<file path="src/rtl/digota_pkg.sv">
// Shared types and default parameters for the SAR controller that drives the
// digital OTA comparator.
package digota_pkg;

  typedef enum logic [2:0] {
    ST_IDLE   = 3'd0,
    ST_SAMPLE = 3'd1,
    ST_SETTLE = 3'd2,
    ST_DECIDE = 3'd3,
    ST_DONE   = 3'd4
  } sar_state_t;

  localparam int SAR_WIDTH         = 8;
  localparam int SAR_SAMPLE_CYCLES = 2;
  localparam int SAR_SETTLE        = 3;

endpackage

</file>
<file path="src/rtl/digota_sync2.sv">
// Two-flop synchronizer for a single asynchronous bit; cleared by the
// synchronous reset.
module digota_sync2 (
  input  logic clk,
  input  logic rst,
  input  logic d,
  output logic q
);

  logic meta;

  always_ff @(posedge clk) begin
    if (rst) begin
      meta <= 1'b0;
      q    <= 1'b0;
    end else begin
      meta <= d;
      q    <= meta;
    end
  end

endmodule

</file>
<file path="src/rtl/digota_sar_ctrl.sv">
// SAR controller: track/hold strobe, MSB-first binary search on the DAC code
// using the synchronized comparator decision, result on a valid/ready port.
module digota_sar_ctrl
  import digota_pkg::*;
#(
  parameter int WIDTH         = SAR_WIDTH,
  parameter int SAMPLE_CYCLES = SAR_SAMPLE_CYCLES,
  parameter int SETTLE        = SAR_SETTLE
) (
  input  logic             clk,
  input  logic             rst,
  input  logic             start,
  input  logic             cmp_in,
  output logic             sample,
  output logic [WIDTH-1:0] dac_code,
  output logic             busy,
  output logic [WIDTH-1:0] result,
  output logic             result_valid,
  input  logic             result_ready
);

  localparam int IW = (WIDTH > 1) ? $clog2(WIDTH) : 1;
  localparam int SW = $clog2(SETTLE + 1);
  localparam int CW = $clog2(SAMPLE_CYCLES + 1);

  localparam logic [IW-1:0]    IDX_MSB     = IW'(WIDTH - 1);
  localparam logic [IW-1:0]    IDX_ONE     = IW'(1);
  localparam logic [SW-1:0]    SETTLE_LOAD = SW'(SETTLE - 1);
  localparam logic [SW-1:0]    SETTLE_ONE  = SW'(1);
  localparam logic [CW-1:0]    SAMP_LOAD   = CW'(SAMPLE_CYCLES - 1);
  localparam logic [CW-1:0]    SAMP_ONE    = CW'(1);
  localparam logic [WIDTH-1:0] MSB_CODE    = {1'b1, {(WIDTH-1){1'b0}}};

  sar_state_t       state_q, state_d;
  logic [CW-1:0]    samp_cnt_q;
  logic [SW-1:0]    settle_cnt_q;
  logic [IW-1:0]    bit_idx_q;
  logic [WIDTH-1:0] code_q, result_q;
  logic [WIDTH-1:0] decided, next_trial;
  logic             cmp_sync;

  // The only path from the asynchronous comparator into the controller.
  digota_sync2 u_cmp_sync (
    .clk (clk),
    .rst (rst),
    .d   (cmp_in),
    .q   (cmp_sync)
  );

  always_ff @(posedge clk) begin
    if (rst) state_q <= ST_IDLE;
    else     state_q <= state_d;
  end

  // Result handshake: result_valid is high for the whole DONE state and
  // result is frozen there; a transfer happens on any clock edge where
  // result_valid && result_ready, after which the controller is idle.
  always_comb begin
    state_d      = state_q;
    sample       = 1'b0;
    busy         = 1'b0;
    result_valid = 1'b0;
    case (state_q)
      ST_IDLE: begin
        if (start) state_d = ST_SAMPLE;
      end
      ST_SAMPLE: begin
        sample = 1'b1;
        busy   = 1'b1;
        if (samp_cnt_q == '0) state_d = ST_SETTLE;
      end
      ST_SETTLE: begin
        busy = 1'b1;
        if (settle_cnt_q == '0) state_d = ST_DECIDE;
      end
      ST_DECIDE: begin
        busy    = 1'b1;
        state_d = (bit_idx_q == '0) ? ST_DONE : ST_SETTLE;
      end
      ST_DONE: begin
        result_valid = 1'b1;
        if (result_ready) state_d = ST_IDLE;
      end
      default: state_d = ST_IDLE;
    endcase
  end

  // Current trial bit is already set, so writing the decision into it keeps
  // or clears it; the next lower bit becomes the following trial.
  always_comb begin
    decided            = code_q;
    decided[bit_idx_q] = cmp_sync;
    next_trial         = decided;
    if (bit_idx_q != '0) next_trial[bit_idx_q - IDX_ONE] = 1'b1;
  end

  always_ff @(posedge clk) begin
    if (rst) begin
      samp_cnt_q   <= '0;
      settle_cnt_q <= '0;
      bit_idx_q    <= '0;
      code_q       <= '0;
      result_q     <= '0;
    end else begin
      case (state_q)
        ST_IDLE: begin
          samp_cnt_q <= SAMP_LOAD;
          code_q     <= '0;
        end
        ST_SAMPLE: begin
          if (samp_cnt_q == '0) begin
            bit_idx_q    <= IDX_MSB;
            code_q       <= MSB_CODE;
            settle_cnt_q <= SETTLE_LOAD;
          end else begin
            samp_cnt_q <= samp_cnt_q - SAMP_ONE;
          end
        end
        ST_SETTLE: begin
          if (settle_cnt_q != '0) settle_cnt_q <= settle_cnt_q - SETTLE_ONE;
        end
        ST_DECIDE: begin
          if (bit_idx_q != '0) begin
            code_q       <= next_trial;
            bit_idx_q    <= bit_idx_q - IDX_ONE;
            settle_cnt_q <= SETTLE_LOAD;
          end else begin
            code_q   <= decided;
            result_q <= decided;
          end
        end
        ST_DONE: begin
          if (result_ready) code_q <= '0;
        end
        default: code_q <= '0;
      endcase
    end
  end

  assign dac_code = code_q;
  assign result   = result_q;

endmodule

</file>
<file path="config.mk">
export PLATFORM = asap7
export DESIGN_NAME = digota_sar_ctrl
export DESIGN_NICKNAME = d
export VERILOG_FILES = /design/src/rtl/digota_pkg.sv /design/src/rtl/digota_sync2.sv /design/src/rtl/digota_sar_ctrl.sv
export SDC_FILE = /design/constraint.sdc
export NUM_CORES = 1
export LEC_CHECK = 0
export ABC_AREA = 1
export BUFFER_PORTS_ARGS = -buffer_cell BUFx2_ASAP7_75t_R
export CORE_MARGIN = 0.5
export CORE_UTILIZATION = 52
export CORNER = BC
export DETAILED_ROUTE_END_ITERATION = 8
export MAX_ROUTING_LAYER = M5
export PLACE_DENSITY = 0.74
export SYNTH_ARGS = -nofsm -noshare
export SYNTH_HDL_FRONTEND = slang
export SYNTH_SLANG_ARGS = --single-unit
</file>
<file path="constraint.sdc">
# times in ps, capacitances in fF
create_clock -name clk -period 280 [get_ports clk]
set_input_delay 56 -clock clk [delete_from_list [all_inputs] [get_ports clk]]
set_output_delay 56 -clock clk [all_outputs]
set_load 0.5 [all_outputs]
</file>
Word level (Yosys, flattened, before mapping)
Index checks and enable logic that the tools add are counted.
Cells by class
  reductions and logical operators: 18
  multiplexer cells: 27
  $add $sub $neg: 3
  order comparisons: 4
  equality and inequality tests: 11
  bitwise operators: 3
Operator list (number)
  $pmux W8 S4: 1
  $mux W8: 3
  $mux W3: 7
  $pmux W3 S5: 1
  $ne A2 B2 Y1 const B: 7
  $bwmux W8: 1
  $lt A3 B4 Y1 const B: 2
  $mux W2: 4
  $or A8 B8 Y8: 1
  $reduce_and A4 Y1: 2
  $demux W1 S3: 2
  $eq A3 B2 Y1 const B: 2
  $ge A3 B1 Y1 const B: 2
  $logic_not A3 Y1: 2
  $pmux W2 S3: 1
  $pmux W3 S2: 1
  $reduce_and A3 Y1: 2
  $reduce_bool A2 Y1: 3
  $reduce_bool A3 Y1: 2
  $mux W1: 5
  $logic_not A2 Y1: 2
  $pmux W2 S2: 1
  $reduce_and A2 Y1: 2
  $sub A2 B1 Y2 const B: 2
  6 further kinds: 8
Word-level totals
  bits in registers: 28
  logic and storage cells: 74

Depth between registers and ports, before layout
Gate-level depths: netlist of the first run.
  depth in word-level cells: 8
  gate-level depth with buffers: 8
  depth with buffers taken out: 7

Cells and area by module
A second synthesis of the first run with hierarchy kept.
Second synthesis, totals
  cell total of the unflattened synthesis: 218
  area total of the unflattened synthesis: 27.060 um2
Modules (own cells, without submodules)
  digota_sar_ctrl: sequential area each 7.582 um2, area each 26.084 um2, instances 1, cells each 212
  digota_sync2: sequential area each 0.583 um2, area each 0.977 um2, instances 1, cells each 6

Worst setup path after synthesis of the first run
OpenSTA, ideal clock, no wires.
  path kind: register to register
  start: register state_q[0]
  end: register state_q[1]
  clock period less this slack: 159.7 ps
  arrival time: 144.5 ps
  path slack: 120.3 ps
  cell stages (with the launch flop): 8
  setup time: 15.2 ps
  cell sequence: DFFHQNx1 BUFx12f INVx4 NAND3x2 NOR2x2 BUFx12f OR4x1 NOR2x1
On the way
  cells in the longest elaborated chain, start to end: 3
  elaborated cells between the ends (all ways): 11
  classes of those cells: 8 x eq/ne; 1 x mux; 2 x reduce/logical
Ends and longest elaborated chain
  start: declaration: line digota_sar_ctrl.sv:34  | sar_state_t state_q, state_d;
  start signal: assignment: line digota_sar_ctrl.sv:52  | else state_q <= state_d;
  $eq A3 B1 Y1, or another cell as far along: line digota_sar_ctrl.sv:63  | case (state_q)
  $ne A2 B2 Y1 (no source line)
  $reduce_and A4 Y1 (no source line)
Parallel ways exist; a longest one is shown, timed or not.
A chain may end at the register's enable or synchronous reset.

Worst setup path after layout of the first run
  start: register state_q[2]
  end: output sample
On the way
  cells in the longest elaborated chain, start to end: 2
Ends and longest elaborated chain
  $eq A3 B1 Y1: line digota_sar_ctrl.sv:63
  $mux W1: line digota_sar_ctrl.sv:63
  end: declaration: line digota_sar_ctrl.sv:14  | output logic sample,
No other way between the ends.

==> results.toml, run 1 <==
[synth]
ys_seq_area_frac = 0.303
synthCells = 214
yosysUniqueCellTypes = 27
yosys_warnings = 1
synth_xor_area_frac = 0.00595
synth-main-ff-cell = "DFFHQNx1"
yosys.area_share.simple = 0.321
synth_seq_cells = 28
synth_nets = 219
synthArstFlopShare = 0
synth_top_cell_by_area = "DFFHQNx1"
syn_avg_cell_area_um2 = 0.126
synth_comb_area_leader = "simple AND/OR/NAND/NOR gates"
ys_top_cells_by_area = "DFFHQNx1, OAI21x1, NOR2x1"
synth-compound-area-share = 0.251
synth_area_um2 = 26.9
yosys.area_share.adder = 0
synth_top_area_share = 0.303

[worst_setup_path]
cp_num_cells = 3
slowest_stage = "DFFHQNx1"
cp_cell_sequence = "NAND3x2 -> INVx1 -> BUFx2"
cp-end-kind = "output port"
crit_path_end = "sample"
crit_buf_inv = 2
worst-r2r-cell-count = 5
rrSetupSlack_ps = 72
r2r-start = "state_q[2]$_SDFFE_PP0P_"
r2r-end = "bit_idx_q[1]$_SDFFE_PP0P_"
crit_required_ps = 224
startpoint = "state_q[2]$_SDFFE_PP0P_"
start_kind = "flop"
cpLargestDelayFamily = "flip-flops"
slowest_delay_ps = 80
worst_ep_arrival_time_ps = 177
critPathKind = "reg -> out"
path_max_fanout = 10

[pwr]
peakVddDrop_mv = 4.64
powerDensity_mw_per_mm2 = 24200
finalPower_uw = 704
p_leak_nw = 18.0

[clocking]
cts_max_level = 1
root_buffer = "BUFx2"
clock-sinks = 28
numCtsBuffers = 3
cts_tree = "built"
post_cts_resized = 0
clk_latency_ps = 38
cts_buffer_depth = 2
cts_hold_buf = 0
path_clk_slew_ps = 36
cts_setup_buffers = 0

[floorplan]
die_w_um = 8.20
core_um2 = 50.0
start_util = 0.538
die_height_um = 8.20
die_area_um2 = 67.2
ios = 24
core.rowCount = 26

[min_path]
hold_class = "in -> reg"

[timing]
hold_viol_final = 0
worst_pin_slew_ps = 99.4
fin_ws_ps = 46.5
rsz0062_at_grt = "false"
finalCritPeriodShare = 0.834
slew_headroom = 0.689
slew_viol_final = 0
period_needed_ps = 233
max_freq_mhz = 4280
setup_tns_ps = 0
finClkSkew_ps = 3.98
setup_violations = 0

[placement]
place_ws_ps = 74.1
dp_hpwl_um = 323
place_congestion = 0.524
place_area_um2 = 28.7
portBuffers = 23

[grt]
grt_pass1_wl_um = 699
grt_usage = 0.105
first_global_vias = 1605
grt_max_degree = 19
grt-ovfl-total = 0

[job]
cap_viol_max_count = 0

[final_layout]
final_cell_area_um2 = 29.1
final_core_utilization = 0.581
num-nets-final = 239
drive_gt1_frac = 0.292
multi_input_area_um2 = 15.6
antenna_cells = 0
num-fill-cells = 295
areaGrowthSynthToFinish_pct = 7.85
seq_area_um2 = 8.16

[route]
dr_total_vias = 1701
routedWlPerCell_um = 1.42
wl_um = 406
drt_pass1_iterations = 2
viasPerCell = 5.97
drt_iter0_drc = 39
route.detailed.drc = 0
antenna_left = 0

[status]
status = "finished, final reports clean"
==> final cells by class <==
type                    count  share of cell area
well taps                  52              0.0522
inverters                  34              0.0562
flip-flops and latches     28               0.281
repair buffers             25              0.0637
multi-input cells         142               0.535
clock buffers               4              0.0115
==> cell usage after synthesis (all sizes together) (4+ instances only) <==
library cell and instances:
AND2 4, AO21 4, AOI21 18, BUF 10, DFFHQN 28, INV 34, NAND2 28, NAND3 9
NOR2 30, OA21 17, OAI21 21
==> sequential cells by signal, summed over array words and instances, names as in the netlist <==
name,flops
dac_code,8
result,8
bit_idx_q,3
state_q,3
samp_cnt_q,2
settle_cnt_q,2
u_cmp_sync.meta,1
u_cmp_sync.q,1
==> worst reg2reg max path, stage by stage, from the launching register on <==
cell and delay (ps):
DFFHQNx1 80, NAND3x2 37, NOR2x2 34, NOR2x2 24, NAND3x1 15, AOI21x1 11
==> worst min path at each step <==
stage | startpoint | to | slack (ps) | depth (start not counted)
after floorplan | u_cmp_sync.meta$_SDFF_PP0_ | u_cmp_sync.q$_SDFF_PP0_ | 33 | 1
final | cmp_in | u_cmp_sync.meta$_SDFF_PP0_ | 26 | 2
after global placement | u_cmp_sync.meta$_SDFF_PP0_ | u_cmp_sync.q$_SDFF_PP0_ | 33 | 1
after global routing | cmp_in | u_cmp_sync.meta$_SDFF_PP0_ | 24 | 2
after CTS | cmp_in | u_cmp_sync.meta$_SDFF_PP0_ | 25 | 2
after detailed placement | u_cmp_sync.meta$_SDFF_PP0_ | u_cmp_sync.q$_SDFF_PP0_ | 34 | 1
==> logic make-up after synthesis <==
group,after synthesis
flops,28
simple gates,80
compound gates,61
xor+xnor,1
buf+inv,44
==> cell usage in the layout, fill, tap and decap left out, types with 4 or more instances in the layout <==
| cell | netlist | final |
|---|---|---|
| INVx1 | 30 | 30 |
| DFFHQNx1 | 28 | 28 |
| NOR2x1 | 26 | 26 |
| BUFx2 | 1 | 26 |
| NAND2x1 | 24 | 24 |
| OAI21x1 | 21 | 21 |
| AOI21x1 | 18 | 18 |
| OA21x2 | 17 | 17 |
| NAND3x1 | 8 | 8 |
| NAND2x2 | 4 | 4 |
| NOR2x2 | 4 | 4 |
| AO21x1 | 4 | 4 |
| AND2x2 | 4 | 4 |
==> layer usage <==
layer,vias to the layer above,part of all wire,global-route usage,wire (um)
M5,0,0.025,0.0232,10
M3,68,0.45,0.147,184
M1,714,-,-,-
M6,0,0,-,0
M7,-,0,-,0
M4,15,0.059,0.0123,24
M2,904,0.46,0.210,187
==> power by group <==
part	switching [mW]	internal, mW	leakage (nW)	total [mW]
clock	0.0462	0.0233	0.217	0.0695
sequential	0.0436	0.204	4.58	0.247
combinational	0.244	0.144	13.2	0.388
total	0.333	0.371	18.0	0.704
==> per-stage QoR <==
stage	cells	hold slack (ps)
2_1_floorplan	214	32.6
3_3_place_gp	281	33.1
3_5_place_dp	281	34.0
4_1_cts	285	25.1
5_1_grt	285	23.9
6_report	285	25.7
Note: power is estimated with default switching activity, not from simulation.
==> run 2: changes to the inputs <==
--- a/config.mk
+++ b/config.mk
@@ -12,7 +12,7 @@
 export CORNER = BC
 export DETAILED_ROUTE_END_ITERATION = 8
 export MAX_ROUTING_LAYER = M5
-export PLACE_DENSITY = 0.74
+export PLACE_DENSITY = 0.77
 export SYNTH_ARGS = -nofsm -noshare
 export SYNTH_HDL_FRONTEND = slang
 export SYNTH_SLANG_ARGS = --single-unit
==> constraint.sdc (replaced) <==
# times in ps, capacitances in fF
create_clock -name clk -period 190 [get_ports clk]
set_input_delay 38 -clock clk [delete_from_list [all_inputs] [get_ports clk]]
set_output_delay 38 -clock clk [all_outputs]
set_load 0.5 [all_outputs]
==> run 2 against run 1 <==
  * Critical path depth is 1 higher
  * First-iteration DRC count is 72% higher
  * Non-clock buffer count is 12 higher
  * Design area grew 4.3%
  * Register-to-register slack worse by 61 ps
==> results.toml, run 2 (synthesis gave the netlist of run 1 again) <==
[status]
status = "finished, final reports clean"

[clocking]
cts_max_level = 1
cts_tree = "built"
path_clk_slew_ps = 38
root_buffer = "BUFx2"
numCtsBuffers = 3
clock-sinks = 28
cts_buffer_depth = 2
clk_latency_ps = 40

[route]
antenna_left = 0
drt_iter0_drc = 67
route.detailed.drc = 0
drt_pass1_iterations = 2
routedWlPerCell_um = 1.38
dr_total_vias = 1732
viasPerCell = 5.83
wl_um = 410

[grt]
grt_usage = 0.105
grt_max_degree = 17
grt_pass1_wl_um = 697
grt-ovfl-total = 0
first_global_vias = 1604

[timing]
worst_pin_slew_ps = 56.4
period_needed_ps = 185
setup_violations = 0
slew_headroom = 0.824
hold_viol_final = 0
holdWs_ps = 5.77
rsz0062_at_grt = "false"
finalCritPeriodShare = 0.976
fin_ws_ps = 4.60
max_freq_mhz = 5390
setup_tns_ps = 0
finClkSkew_ps = 4.26
slew_viol_final = 0

[floorplan]
core.rowCount = 26
die_w_um = 8.20
die_height_um = 8.20
start_util = 0.538
die_area_um2 = 67.2
ios = 24
core_um2 = 50.0

[placement]
dp.cells = 287
place_area_um2 = 29.3
place_congestion = 0.522
place_ws_ps = 14.3
dp_hpwl_um = 325
portBuffers = 23

[pwr]
netSwitchingPower_uw = 508
peakVddDrop_mv = 6.35
p_seq_frac = 0.310
pwr-share-comb = 0.602
internal_power_uw = 589
finalPower_mw = 1.10
powerDensity_mw_per_mm2 = 36200
p_leak_nw = 19.7
netSwitchingFraction = 0.463
clock_power_share = 0.087

[min_path]
hold_class = "in -> reg"

[worst_setup_path]
crit_path_end = "sample"
worst-r2r-cell-count = 8
startpoint = "state_q[1]$_SDFFE_PP0P_"
worst_ep_arrival_time_ps = 147
cp-end-kind = "output port"
r2r-start = "state_q[1]$_SDFFE_PP0P_"
path_max_fanout = 5
rrSetupSlack_ps = 11
crit_required_ps = 152
start_kind = "flop"
critPathKind = "reg -> out"
r2r-end = "bit_idx_q[1]$_SDFFE_PP0P_"

[final_layout]
final_cell_mix = "INVx1, DFFHQNx1, NOR2x1, BUFx2, NAND2x1"
num-nets-final = 251
final_common_cell = "INVx1"
final_core_utilization = 0.606
antenna_cells = 0
drive_gt1_frac = 0.331
final_cell_area_um2 = 30.3
areaGrowthSynthToFinish_pct = 12.5
layoutNonFillerInstCount = 297

[job]
cap_viol_max_count = 0
-- run 2: cell types whose count changed in the layout (fill, tap and decap cells not counted) --
cell	change
BUFx3	+8
BUFx4f	-1
BUFx6f	+4
DFFHQNx1	-1
DFFHQNx2	+1
INVx3	+1
-- run 2: worst max-delay path, stage by stage (launching register included) --
cell and delay (ps):
DFFHQNx2 51, BUFx6f 19, NAND3x2 16, INVx1 7, BUFx2 13
-- run 2: worst min-delay path by stage --
stage / start / endpoint / slack (ps) / depth (start not counted)
global route: cmp_in / u_cmp_sync.meta$_SDFF_PP0_ / 5 / 2
CTS: cmp_in / u_cmp_sync.meta$_SDFF_PP0_ / 5 / 2
finish: cmp_in / u_cmp_sync.meta$_SDFF_PP0_ / 6 / 2
floorplan: u_cmp_sync.meta$_SDFF_PP0_ / u_cmp_sync.q$_SDFF_PP0_ / 33 / 1
global placement: u_cmp_sync.meta$_SDFF_PP0_ / u_cmp_sync.q$_SDFF_PP0_ / 33 / 1
detailed placement: u_cmp_sync.meta$_SDFF_PP0_ / u_cmp_sync.q$_SDFF_PP0_ / 33 / 1
-- run 2: cell type report --
cell class	count	area [um2]
Fill cell	296	19.7
Tap cell	52	1.52
Inverter	34	1.63
Sequential cell	28	8.18
Clock inverter	1	0.0729
Multi-Input combinational cell	142	15.6
Timing Repair Buffer	37	3.13
Clock buffer	3	0.219
-- run 2: power groups by stage --
stage	clock network, mW	logic (mW)	registers, mW
2_1_floorplan	0	0.609	0.331
3_3_place_gp	0	0.617	0.349
3_5_place_dp	0	0.619	0.351
4_1_cts	0.0987	0.636	0.340
5_1_grt	0.102	0.690	0.344
6_report	0.0957	0.661	0.340
-- run 2: repair_timing --
action                                  in CTS  in global routing
gates resized for setup                      2                  3
endpoints found under the setup margin       2                  2
pin swaps                                    1                  2
hold buffers                                 0                  0
setup buffers                                2                  4
-- run 2: layer usage --
layer	vias to the layer above	GRT usage	wire length [um]
M1	738	-	-
M2	899	0.208	176
M3	81	0.146	187
M4	14	0.0142	34
M5	0	0.0297	12
M6	0	-	0
M7	-	-	0
